--- config.mk ---
export PLATFORM = ihp-sg13g2
export DESIGN_NAME = uart_rx_ctrl
export DESIGN_NICKNAME = d
export VERILOG_FILES = /design/src/rtl/uart_rx_ctrl.sv
export SDC_FILE = /design/constraint.sdc
export NUM_CORES = 1
export LEC_CHECK = 0
export CORE_MARGIN = 25
export CORE_UTILIZATION = 50
export DETAILED_ROUTE_END_ITERATION = 16
export DONT_BUFFER_PORTS = 1
export PLACE_DENSITY_LB_ADDON = 0.3
export SYNTH_ARGS = -nofsm -noshare
export SYNTH_HDL_FRONTEND = slang
export SYNTH_SLANG_ARGS = --single-unit
--- constraint.sdc ---
create_clock -name clk -period 1.4 [get_ports clk]
set_input_delay 0 -clock clk [delete_from_list [all_inputs] [get_ports clk]]
set_output_delay 0 -clock clk [all_outputs]
set_load 0.02 [all_outputs]
--- src/rtl/uart_rx_ctrl.sv ---
// UART receive front end: synchronises rx, validates the start bit, majority-votes each bit at
// mid-bit on a CLK_DIV-divided oversample tick, and reports frame completion or framing errors.
module uart_rx_ctrl #(
  parameter int CLK_DIV    = 4,
  parameter int OVERSAMPLE = 16,
  parameter int DATA_BITS  = 8
) (
  input  logic                 clk,
  input  logic                 rst,
  input  logic                 rx,
  output logic                 shift_bit,
  output logic                 shift_en,
  output logic [DATA_BITS-1:0] rx_data,
  output logic                 rx_done,
  output logic                 frame_err,
  output logic                 busy
);

  localparam int MID = OVERSAMPLE / 2;
  localparam int DW  = (CLK_DIV > 1) ? $clog2(CLK_DIV) : 1;
  localparam int SW  = $clog2(OVERSAMPLE);
  localparam int BW  = (DATA_BITS > 1) ? $clog2(DATA_BITS) : 1;

  localparam logic [DW-1:0] DIV_LAST  = DW'(CLK_DIV - 1);
  localparam logic [SW-1:0] SAMP_LAST = SW'(OVERSAMPLE - 1);
  localparam logic [SW-1:0] SAMP_A    = SW'(MID - 1);
  localparam logic [SW-1:0] SAMP_B    = SW'(MID);
  localparam logic [SW-1:0] SAMP_DEC  = SW'(MID + 1);
  localparam logic [BW-1:0] BIT_LAST  = BW'(DATA_BITS - 1);

  typedef enum logic [2:0] {IDLE, START, DATA, STOP, BREAK} state_t;

  function automatic logic vote3(input logic a, input logic b, input logic c);
    return (a & b) | (a & c) | (b & c);
  endfunction

  state_t                 state;
  logic                   rx_p0, rx_s, rx_prev;
  logic                   vld_p0, vld_p1, vld_prev;
  logic [DW-1:0]          div_cnt;
  logic [SW-1:0]          samp_cnt;
  logic [BW-1:0]          bit_cnt;
  logic                   samp_a, samp_b;
  logic [DATA_BITS-1:0]   rx_shadow;
  logic                   tick, decide, vote, fall;

  // Stage p0/p1: two-flop synchroniser; valid bits keep reset-time flop contents from
  // masquerading as a real high line, so a line held low through reset is not an edge.
  always_ff @(posedge clk or negedge rst) begin
    if (!rst) begin
      rx_p0    <= 1'b1;
      rx_s     <= 1'b1;
      rx_prev  <= 1'b1;
      vld_p0   <= 1'b0;
      vld_p1   <= 1'b0;
      vld_prev <= 1'b0;
    end else begin
      rx_p0    <= rx;
      rx_s     <= rx_p0;
      rx_prev  <= rx_s;
      vld_p0   <= 1'b1;
      vld_p1   <= vld_p0;
      vld_prev <= vld_p1;
    end
  end

  assign fall   = vld_prev & rx_prev & ~rx_s;
  assign tick   = (div_cnt == DIV_LAST);
  assign decide = tick && (samp_cnt == SAMP_DEC);
  assign vote   = vote3(samp_a, samp_b, rx_s);
  assign busy   = (state != IDLE);

  // Stage p2: tick generation, mid-bit sampling and frame FSM
  always_ff @(posedge clk or negedge rst) begin
    if (!rst) begin
      state     <= IDLE;
      div_cnt   <= '0;
      samp_cnt  <= '0;
      bit_cnt   <= '0;
      samp_a    <= 1'b1;
      samp_b    <= 1'b1;
      rx_shadow <= '0;
      rx_data   <= '0;
      shift_bit <= 1'b0;
      shift_en  <= 1'b0;
      rx_done   <= 1'b0;
      frame_err <= 1'b0;
    end else begin
      shift_en  <= 1'b0;
      rx_done   <= 1'b0;
      frame_err <= 1'b0;

      // Counters sit at zero while idle so the tick phase starts fresh at the start edge.
      if (state == IDLE) begin
        div_cnt  <= '0;
        samp_cnt <= '0;
      end else begin
        div_cnt <= tick ? '0 : div_cnt + 1'b1;
        if (tick) begin
          samp_cnt <= (samp_cnt == SAMP_LAST) ? '0 : samp_cnt + 1'b1;
          if (samp_cnt == SAMP_A) samp_a <= rx_s;
          if (samp_cnt == SAMP_B) samp_b <= rx_s;
        end
      end

      case (state)
        IDLE: begin
          if (fall) state <= START;
        end
        START: begin
          if (decide) begin
            if (!vote) begin
              state   <= DATA;
              bit_cnt <= '0;
            end else begin
              state <= IDLE;
            end
          end
        end
        DATA: begin
          if (decide) begin
            shift_bit          <= vote;
            shift_en           <= 1'b1;
            rx_shadow[bit_cnt] <= vote;
            if (bit_cnt == BIT_LAST) state <= STOP;
            else bit_cnt <= bit_cnt + 1'b1;
          end
        end
        STOP: begin
          if (decide) begin
            if (vote) begin
              rx_data <= rx_shadow;
              rx_done <= 1'b1;
              state   <= IDLE;
            end else begin
              frame_err <= 1'b1;
              state     <= BREAK;
            end
          end
        end
        BREAK: begin
          if (rx_s) state <= IDLE;
        end
        default: state <= IDLE;
      endcase
    end
  end

endmodule

==> flow_metrics.py, run 1 <==
metrics = {
    "sta": {
        "hold_viol_final": 0,
        "period_needed_ns": 1.28,
        "skew_ns": 0.00352,
        "slew_headroom": 0.878,
        "max_freq_ghz": 0.782,
        "rsz0062_at_grt": "false",
        "worst_pin_slew_ns": 0.305,
        "period_share": 0.913,
        "drv_fanout": 0,
        "slew_viol_final": 0,
        "setup_ws_ns": 0.122,
        "fin_tns_setup_ns": 0,
        "finalHoldWorstSlack_ns": 0.183,
        "setup_viol": 0,
    },
    "detailed_routing": {
        "route.metal3.wl_um": 1920,
        "metal2Wirelength_um": 2430,
        "ant_nets": 0,
        "wirelength_um": 4520,
        "drt_iter0_markers": 94,
        "first_pass_iters": 4,
        "avgRoutedWirePerCell_um": 26.7,
        "via_per_inst": 6.58,
        "wl_metal4_um": 166,
        "vias": 1112,
        "drc_errors": 0,
    },
    "job": {
        "cap_violations": 0,
    },
    "place": {
        "dp_slack_ns": 0.141,
        "dp_hpwl_um": 3100,
        "io_buffer_count": 0,
        "placedCellCount": 151,
        "place.gp.congestion": 0.467,
    },
    "power_and_ir_drop": {
        "ir_drop_mv": 4.60,
        "p_per_area_nw_per_um2": 757,
        "p_leak_nw": 179,
    },
    "clock_tree": {
        "cts_tree": "built",
        "root_buffer": "buf_4",
        "clk_latency_ns": 0.22,
        "clkSinkCount": 40,
        "cts_buffer_depth": 2,
        "h-tree-depth": 3,
        "cts.reportedPaths.clkPinSlew_ns": 0.04,
        "cts_resized": 0,
        "cts_buffers": 9,
        "cts_setup_buffers": 0,
        "holdBufCountCts": 2,
    },
    "synth": {
        "yosysSeqAreaShare": 0.611,
        "synth_nets": 151,
        "ys_types": 33,
        "synth_top_cell_area_share": 0.611,
        "synthCells": 148,
        "yosysTopAreaCell": "dfrbpq_1",
        "syn_area_um2": 3210,
        "yosysWarnings": 1,
        "ys_top_cells_by_area": "dfrbpq_1 (61%), mux2_1 (11%), nor2_1 (2.5%)",
        "synthFlopType": "dfrbpq_1",
        "syn_avg_cell_area_um2": 21.7,
        "ys_seq_elements": 40,
    },
    "finish": {
        "fin_nets": 174,
        "final_cells": 169,
        "multi_input_area_um2": 1130,
        "area_growth_pct": 6.68,
        "drive_gt1_frac": 0.107,
        "ff_latch_area_um2": 1960,
        "final_util": 0.571,
        "final_common_cell": "dfrbpq_1",
        "fillers": 303,
        "diodes": 0,
        "most-common-layout-cells": "dfrbpq_1 (40), mux2_1 (19), buf_1 (15), nor2_1 (11), buf_4 (9)",
    },
    "floorplanning": {
        "num_rows": 20,
        "floorplan.die_area_um2": 16900,
        "fp.dieW_um": 130,
        "boundaryPins": 16,
        "initial_core_util": 0.535,
        "tap_cells": 0,
        "die_h_um": 130,
        "core_um2": 5990,
    },
    "global_routing": {
        "grt_max_degree": 41,
        "grt_pass1_wl_um": 7340,
        "overflow": 0,
        "grt_util_all_layers": 0.0384,
        "antenna_found_initial": 0,
        "grt_pass1_vias": 1143,
    },
    "setup_path": {
        "worstPathRequired_ns": 1.51,
        "crit_path_end_kind": "register",
        "arrival_ns": 1.39,
        "crit_path_start_kind": "register",
        "crit_fanout": 7,
        "critPathKind": "reg2reg",
    },
    "outcome": {
        "status": "finished, final reports clean",
    },
    "min_path": {
        "hp-class": "in2reg",
    },
}
[cells in the mapped netlist, drive strengths merged (6+ instances only)]
library cell and instances:
buf 6, nor2 11, nand2 7, mux2 19
nor3 9, inv 7, nor4 6, dfrbpq 40
[critical path, cell delays in order (launching register included)]
cell and delay, ns:
dfrbpq_1 0.26, nand2_1 0.18, or4_1 0.22, buf_1 0.13, nor4_1 0.18, mux2_1 0.19
[metrics by stage]
step                      cell area, µm²  total power (W)
after floorplan                     3210          0.00203
after CTS                           3370          0.00261
after detailed placement            3210          0.00212
final                               3420          0.00259
after global placement              3210          0.00210
after global routing                3420          0.00271
[area by class of cell]
type	count	share of cell area
flip-flops and latches	40	0.573
clock buffers	9	0.0382
repair buffers	18	0.0440
multi-input cells	94	0.331
tie cells	1	0.00212
inverters	7	0.0117
[sequential cells by signal (all words and copies together), names as in the netlist]
signal     cells
bit_cnt        3
div_cnt        2
frame_err      1
rx_data        8
rx_done        1
rx_p0          1
rx_prev        1
rx_s           1
rx_shadow      8
samp_a         1
samp_b         1
samp_cnt       4
shift_bit      1
shift_en       1
state          3
vld_p0         1
vld_p1         1
vld_prev       1
[power by group]
group	internal (W)	switching, W	total, W
combinational	0.000131	0.000196	0.000326
sequential	0.00171	0.0000840	0.00180
clock	0.000235	0.000233	0.000468
total	0.00208	0.000512	0.00259
[kinds of logic (layout without fill, tap and decap cells)]
| kind of cell | count (synthesis) | after routing | share of synthesized area |
|---|---|---|---|
| multiplexers | 19 | 19 | 0.108 |
| XOR/XNOR | 5 | 5 | 0.0226 |
| flip-flops | 40 | 40 | 0.611 |
| AO/OA/AOI/OAI | 10 | 10 | 0.0334 |
| other | 1 | 1 | 0.00226 |
| AND/OR/NAND/NOR | 60 | 60 | 0.190 |
| buffers and inverters | 13 | 34 | 0.0334 |
[path summary, 6_finish.rpt]
kind                                     end  slack (ns)  depth (start not counted)       start
worst max-delay path            rx_shadow[4]        0.12                          5  div_cnt[0]
worst min-delay path                   rx_p0        0.18                          2          rx
worst max register to register  rx_shadow[4]        0.12                          5  div_cnt[0]
worst min register to register      vld_prev        0.19                          0      vld_p1
max in group asynchronous       rx_shadow[1]        0.52                          4         rst
min in group asynchronous       rx_shadow[4]        0.53                          3         rst
[layer usage]
metal / global-route usage / part of all wire
Metal5: 0 / 0
Metal4: 0 / 0.037
Metal3: 0.0565 / 0.43
Metal2: 0.102 / 0.54
No activity file was read; power rests on OpenSTA's default activity.
==> run 2, diff against run 1 <==
--- a/config.mk
+++ b/config.mk
@@ -10,6 +10,7 @@
 export DETAILED_ROUTE_END_ITERATION = 16
 export DONT_BUFFER_PORTS = 1
 export PLACE_DENSITY_LB_ADDON = 0.3
+export SETUP_SLACK_MARGIN = 0.15
 export SYNTH_ARGS = -nofsm -noshare
 export SYNTH_HDL_FRONTEND = slang
 export SYNTH_SLANG_ARGS = --single-unit
==> run 2 against run 1 <==
Net effect: the run now ends with max-fanout violations unresolved; setup slack lost 0.0031 ns; die area unchanged; sequential power hardly changed; total power up 0.71%; largest power group unchanged; highest routed layer unchanged.
==> flow_metrics.py, run 2 (synthesis gave the netlist of run 1 again) <==
metrics = {
    "outcome": {
        "status": "finished, violations left",
        "violations": "max-fanout violations",
    },
    "floorplanning": {
        "num_rows": 20,
        "initial_core_util": 0.535,
        "tap_cells": 0,
        "die_h_um": 130,
        "fp.dieW_um": 130,
        "floorplan.die_area_um2": 16900,
        "core_um2": 5990,
        "boundaryPins": 16,
    },
    "sta": {
        "rsz0062_at_grt": "false",
        "worst_pin_slew_ns": 0.298,
        "fin_tns_setup_ns": 0,
        "period_share": 0.915,
        "slew_viol_final": 0,
        "hold_viol_final": 0,
        "skew_ns": 0.00295,
        "period_needed_ns": 1.28,
        "slew_headroom": 0.881,
        "max_freq_ghz": 0.780,
        "setup_viol": 0,
        "drv_fanout": 1,
    },
    "finish": {
        "fin_nets": 171,
        "final_common_cell": "dfrbpq_1",
        "reg_top3": "rx_data: 8 flops, rx_shadow: 8 flops, samp_cnt: 4 flops",
        "diodes": 0,
        "area_growth_pct": 8.55,
        "drive_gt1_frac": 0.145,
        "multi_input_area_um2": 1160,
        "ff_latch_area_um2": 1960,
        "final_cells": 166,
        "fillers": 295,
        "most-common-layout-cells": "dfrbpq_1 (39), mux2_1 (19), nor2_1 (11), buf_1 (10), buf_4 (9)",
        "postLayoutCellArea_um2": 3480,
    },
    "setup_path": {
        "arrival_ns": 1.38,
        "max_stage_delay_ns": 0.24,
        "critPathKind": "reg2reg",
        "worstPathRequired_ns": 1.50,
        "path_cells": "or2_2 -> or4_1 -> buf_2 -> nor4_1 -> mux2_1",
        "crit_path_start_kind": "register",
        "crit_fanout": 6,
        "crit_path_end_kind": "register",
        "cp_slowest_cell": "or4_1",
    },
    "clock_tree": {
        "h-tree-depth": 3,
        "cts_buffers": 9,
        "clkSinkCount": 40,
        "cts.reportedPaths.clkPinSlew_ns": 0.04,
        "root_buffer": "buf_4",
        "cts_buffer_depth": 2,
        "clk_latency_ns": 0.22,
        "cts_tree": "built",
    },
    "power_and_ir_drop": {
        "p_leak_nw": 178,
        "swShare": 0.199,
        "pwr-share-seq": 0.690,
        "ir_drop_mv": 4.88,
        "internal_power_w": 0.00209,
        "share_comb_of_total_power": 0.131,
        "switching_power_w": 0.000520,
        "p_per_area_nw_per_um2": 750,
        "power_w": 0.00261,
        "clkPwrFrac": 0.179,
    },
    "global_routing": {
        "antenna_found_initial": 0,
        "grt_pass1_vias": 1150,
        "overflow": 0,
        "grt_max_degree": 41,
        "grt_pass1_wl_um": 7350,
        "grt_util_all_layers": 0.0385,
    },
    "detailed_routing": {
        "drt_iter0_markers": 84,
        "wirelength_um": 4470,
        "avgRoutedWirePerCell_um": 27.0,
        "drc_errors": 0,
        "ant_nets": 0,
        "via_per_inst": 6.70,
        "first_pass_iters": 4,
        "vias": 1112,
    },
    "job": {
        "cap_violations": 0,
    },
    "place": {
        "placed_area_um2": 3210,
        "place.gp.congestion": 0.467,
        "io_buffer_count": 0,
        "dp_hpwl_um": 3100,
        "placedCellCount": 151,
    },
    "min_path": {
        "hp-class": "in2reg",
    },
}
## run 2: cell types whose count changed in the layout (fill, tap and decap cells not counted), sizes merged
cell,previous run,this run
buf,25,22
## run 2: through the flow
step           setup WS [ns]  utilization  hold slack, ns
5_1_grt               0.0749        0.581           0.173
3_5_place_dp           0.141        0.535          0.0533
3_3_place_gp           0.158        0.535          0.0550
2_1_floorplan          0.286            -          0.0508
6_report               0.119        0.581           0.184
4_1_cts                0.154        0.561          -0.120
## run 2: power by group through the flow
stage / logic (W) / registers (W) / clock network, W
6_report: 0.000341 / 0.00180 / 0.000467
2_1_floorplan: 0.000245 / 0.00179 / 0
3_3_place_gp: 0.000291 / 0.00181 / 0
4_1_cts: 0.000310 / 0.00180 / 0.000488
5_1_grt: 0.000386 / 0.00181 / 0.000531
3_5_place_dp: 0.000304 / 0.00181 / 0
## run 2: layout make-up
type                       count  share of cell area
sequential                    40               0.564
multi-input combinational     94               0.333
timing repair buffer          15              0.0527
clock buffer                   9              0.0375
inverter                       7              0.0115
tie                            1             0.00209
## run 2: final timing paths
kind                       cells after the start            to  slack (ns)        start
max                                            5  rx_shadow[6]        0.12  samp_cnt[1]
min                                            2         rx_p0        0.18           rx
max reg2reg                                    5  rx_shadow[6]        0.12  samp_cnt[1]
min reg2reg                                    0      vld_prev        0.19       vld_p1
max in group asynchronous                      2    rx_data[4]        0.94          rst
min in group asynchronous                      2   samp_cnt[1]        0.43          rst
## run 2: per-layer routing
layer   vias to the layer above  track usage  routed length (µm)
Metal5                        -            0                   0
Metal4                        0            0                 112
Metal3                       22       0.0561                1850
Metal2                      503        0.103                2510
Metal1                      587            -                   -
## run 2: worst max-delay path: cells and delay by family (launching register included)
kind	cells	cell delay [ns]
multiplexers	1	0.21
flip-flops	1	0.19
buffers and inverters	1	0.12
AND/OR/NAND/NOR	3	0.63
## run 2: what timing repair did
item / CTS / global route
endpoints found under the setup margin: 10 / 14
gates cloned: 0 / 0
hold buffers: 1 / 2
endpoints found under the hold margin: 41 / 40
setup buffers: 0 / 3
resized for setup: 1 / 6
pin swaps: 0 / 1
==> run 3, diff against run 2 <==
--- a/config.mk
+++ b/config.mk
@@ -5,11 +5,12 @@
 export SDC_FILE = /design/constraint.sdc
 export NUM_CORES = 1
 export LEC_CHECK = 0
+export CAP_MARGIN = 20
 export CORE_MARGIN = 25
 export CORE_UTILIZATION = 50
 export DETAILED_ROUTE_END_ITERATION = 16
 export DONT_BUFFER_PORTS = 1
-export PLACE_DENSITY_LB_ADDON = 0.3
+export PLACE_DENSITY = 0.66
 export SETUP_SLACK_MARGIN = 0.15
 export SYNTH_ARGS = -nofsm -noshare
 export SYNTH_HDL_FRONTEND = slang
==> run 3 against run 2 <==
Net effect: the flow still finishes with violations (max-fanout violations); combinational power is 4% higher; non-clock buffer count increased by 2; global-route usage barely moved; clock power rose by 1%; critical path depth did not move; setup slack better by 0.064 ns; critical path type unchanged.
==> flow_metrics.py, run 3 (synthesis gave the netlist of run 1 again) <==
metrics = {
    "outcome": {
        "status": "finished, violations left",
        "violations": "max-fanout violations",
    },
    "floorplanning": {
        "num_rows": 20,
        "boundaryPins": 16,
        "fp.dieW_um": 130,
        "die_h_um": 130,
        "tap_cells": 0,
        "core_um2": 5990,
        "floorplan.die_area_um2": 16900,
        "initial_core_util": 0.535,
    },
    "clock_tree": {
        "root_buffer": "buf_4",
        "clkSinkCount": 40,
        "cts_buffers": 9,
        "cts_tree": "built",
        "clk_latency_ns": 0.23,
        "cts_buffer_depth": 2,
        "h-tree-depth": 3,
        "cts.reportedPaths.clkPinSlew_ns": 0.04,
    },
    "sta": {
        "period_needed_ns": 1.22,
        "slew_viol_final": 0,
        "drv_fanout": 1,
        "skew_ns": 0.00700,
        "fin_tns_setup_ns": 0,
        "max_freq_ghz": 0.821,
        "rsz0062_at_grt": "true",
        "hold_viol_final": 0,
        "setup_viol": 0,
        "period_share": 0.870,
        "worst_pin_slew_ns": 0.277,
        "slew_headroom": 0.890,
    },
    "detailed_routing": {
        "avgRoutedWirePerCell_um": 26.4,
        "route.metal3.wl_um": 1920,
        "drc_errors": 0,
        "wl_metal4_um": 120,
        "wirelength_um": 4440,
        "vias": 1136,
        "ant_nets": 0,
        "via_per_inst": 6.76,
        "first_pass_iters": 4,
        "drt_iter0_markers": 93,
        "top_layer_used": "Metal4",
        "metal2Wirelength_um": 2400,
    },
    "global_routing": {
        "grt_pass1_vias": 1132,
        "overflow": 0,
        "grt_pass1_wl_um": 7110,
        "grt_util_all_layers": 0.0381,
        "antenna_found_initial": 0,
        "grt_max_degree": 41,
    },
    "finish": {
        "area_growth_pct": 9.00,
        "multi_input_area_um2": 1150,
        "fillers": 301,
        "diodes": 0,
        "reg_top3": "rx_data: 8 flops, rx_shadow: 8 flops, samp_cnt: 4 flops",
        "most-common-layout-cells": "dfrbpq_1 (37), mux2_1 (19), nor2_1 (11), buf_4 (11), buf_1 (10)",
        "fin_nets": 173,
        "drive_gt1_frac": 0.161,
        "ff_latch_area_um2": 1970,
        "final_util": 0.584,
        "final_common_cell": "dfrbpq_1",
    },
    "power_and_ir_drop": {
        "ir_drop_mv": 5.14,
        "p_per_area_nw_per_um2": 754,
        "p_leak_nw": 175,
    },
    "min_path": {
        "hp-class": "in2reg",
    },
    "setup_path": {
        "arrival_ns": 1.33,
        "crit_path_end_kind": "register",
        "critPathKind": "reg2reg",
        "worstPathRequired_ns": 1.51,
        "crit_path_start_kind": "register",
        "crit_fanout": 4,
    },
    "job": {
        "cap_violations": 0,
    },
    "place": {
        "place.gp.congestion": 0.446,
        "io_buffer_count": 0,
        "dp_hpwl_um": 3030,
    },
}
## run 3: cell types whose count changed in the layout (fill, tap and decap cells not counted)
cell and change:
nand2_2 -1, buf_8 -1, dfrbpq_2 +2, buf_2 +1, nand2_1 +1, dfrbpq_1 -2
buf_4 +2
## run 3: final timing paths
kind	from	to	slack (ns)	depth (start not counted)
min in group asynchronous	rst	state[2]	0.42	2
worst min-delay path	rx	rx_p0	0.18	2
worst max-delay path	samp_cnt[1]	rx_shadow[4]	0.18	5
max in group asynchronous	rst	rx_p0	0.93	2
worst min register to register	vld_p1	vld_prev	0.19	0
worst max register to register	samp_cnt[1]	rx_shadow[4]	0.18	5
## run 3: area by class of cell
cell class              count  share of cell area
multi-input cells          94               0.330
inverters                   7              0.0114
flip-flops and latches     40               0.562
clock buffers               9              0.0374
repair buffers             17              0.0566
tie cells                   1             0.00208
## run 3: stage by stage
stage | setup slack, ns | area, µm² | hold slack (ns) | power [W] | instances
2_1_floorplan | 0.286 | 3210 | 0.0508 | 0.00203 | 148
3_3_place_gp | 0.169 | 3200 | 0.0544 | 0.00210 | 151
3_5_place_dp | 0.116 | 3200 | 0.0529 | 0.00212 | 151
4_1_cts | 0.167 | 3370 | -0.123 | 0.00260 | 163
5_1_grt | 0.103 | 3490 | 0.165 | 0.00275 | 168
6_report | 0.182 | 3490 | 0.181 | 0.00263 | 168
## run 3: where the power goes
part           switching (W)  internal [W]
sequential         0.0000870       0.00172
clock               0.000239      0.000235
combinational       0.000198      0.000156
total               0.000524       0.00211
## run 3: layer usage
metal	up-vias	track usage
Metal1	593	-
Metal2	515	0.0963
Metal3	28	0.0592
Metal4	0	0.00132
Metal5	-	0
## run 3: what timing repair did
action | CTS | global route
hold buffers | 1 | 2
hold endpoints to repair | 41 | 40
resized for setup | 0 | 7
pin swaps | 1 | 5
setup endpoints to repair | 8 | 16
setup buffers | 2 | 3
## run 3: critical path, cell delays in order, from the launching register on
cell	delay (ns)
dfrbpq_1	0.20
or2_2	0.16
or4_1	0.26
buf_4	0.11
nor4_1	0.17
mux2_1	0.19
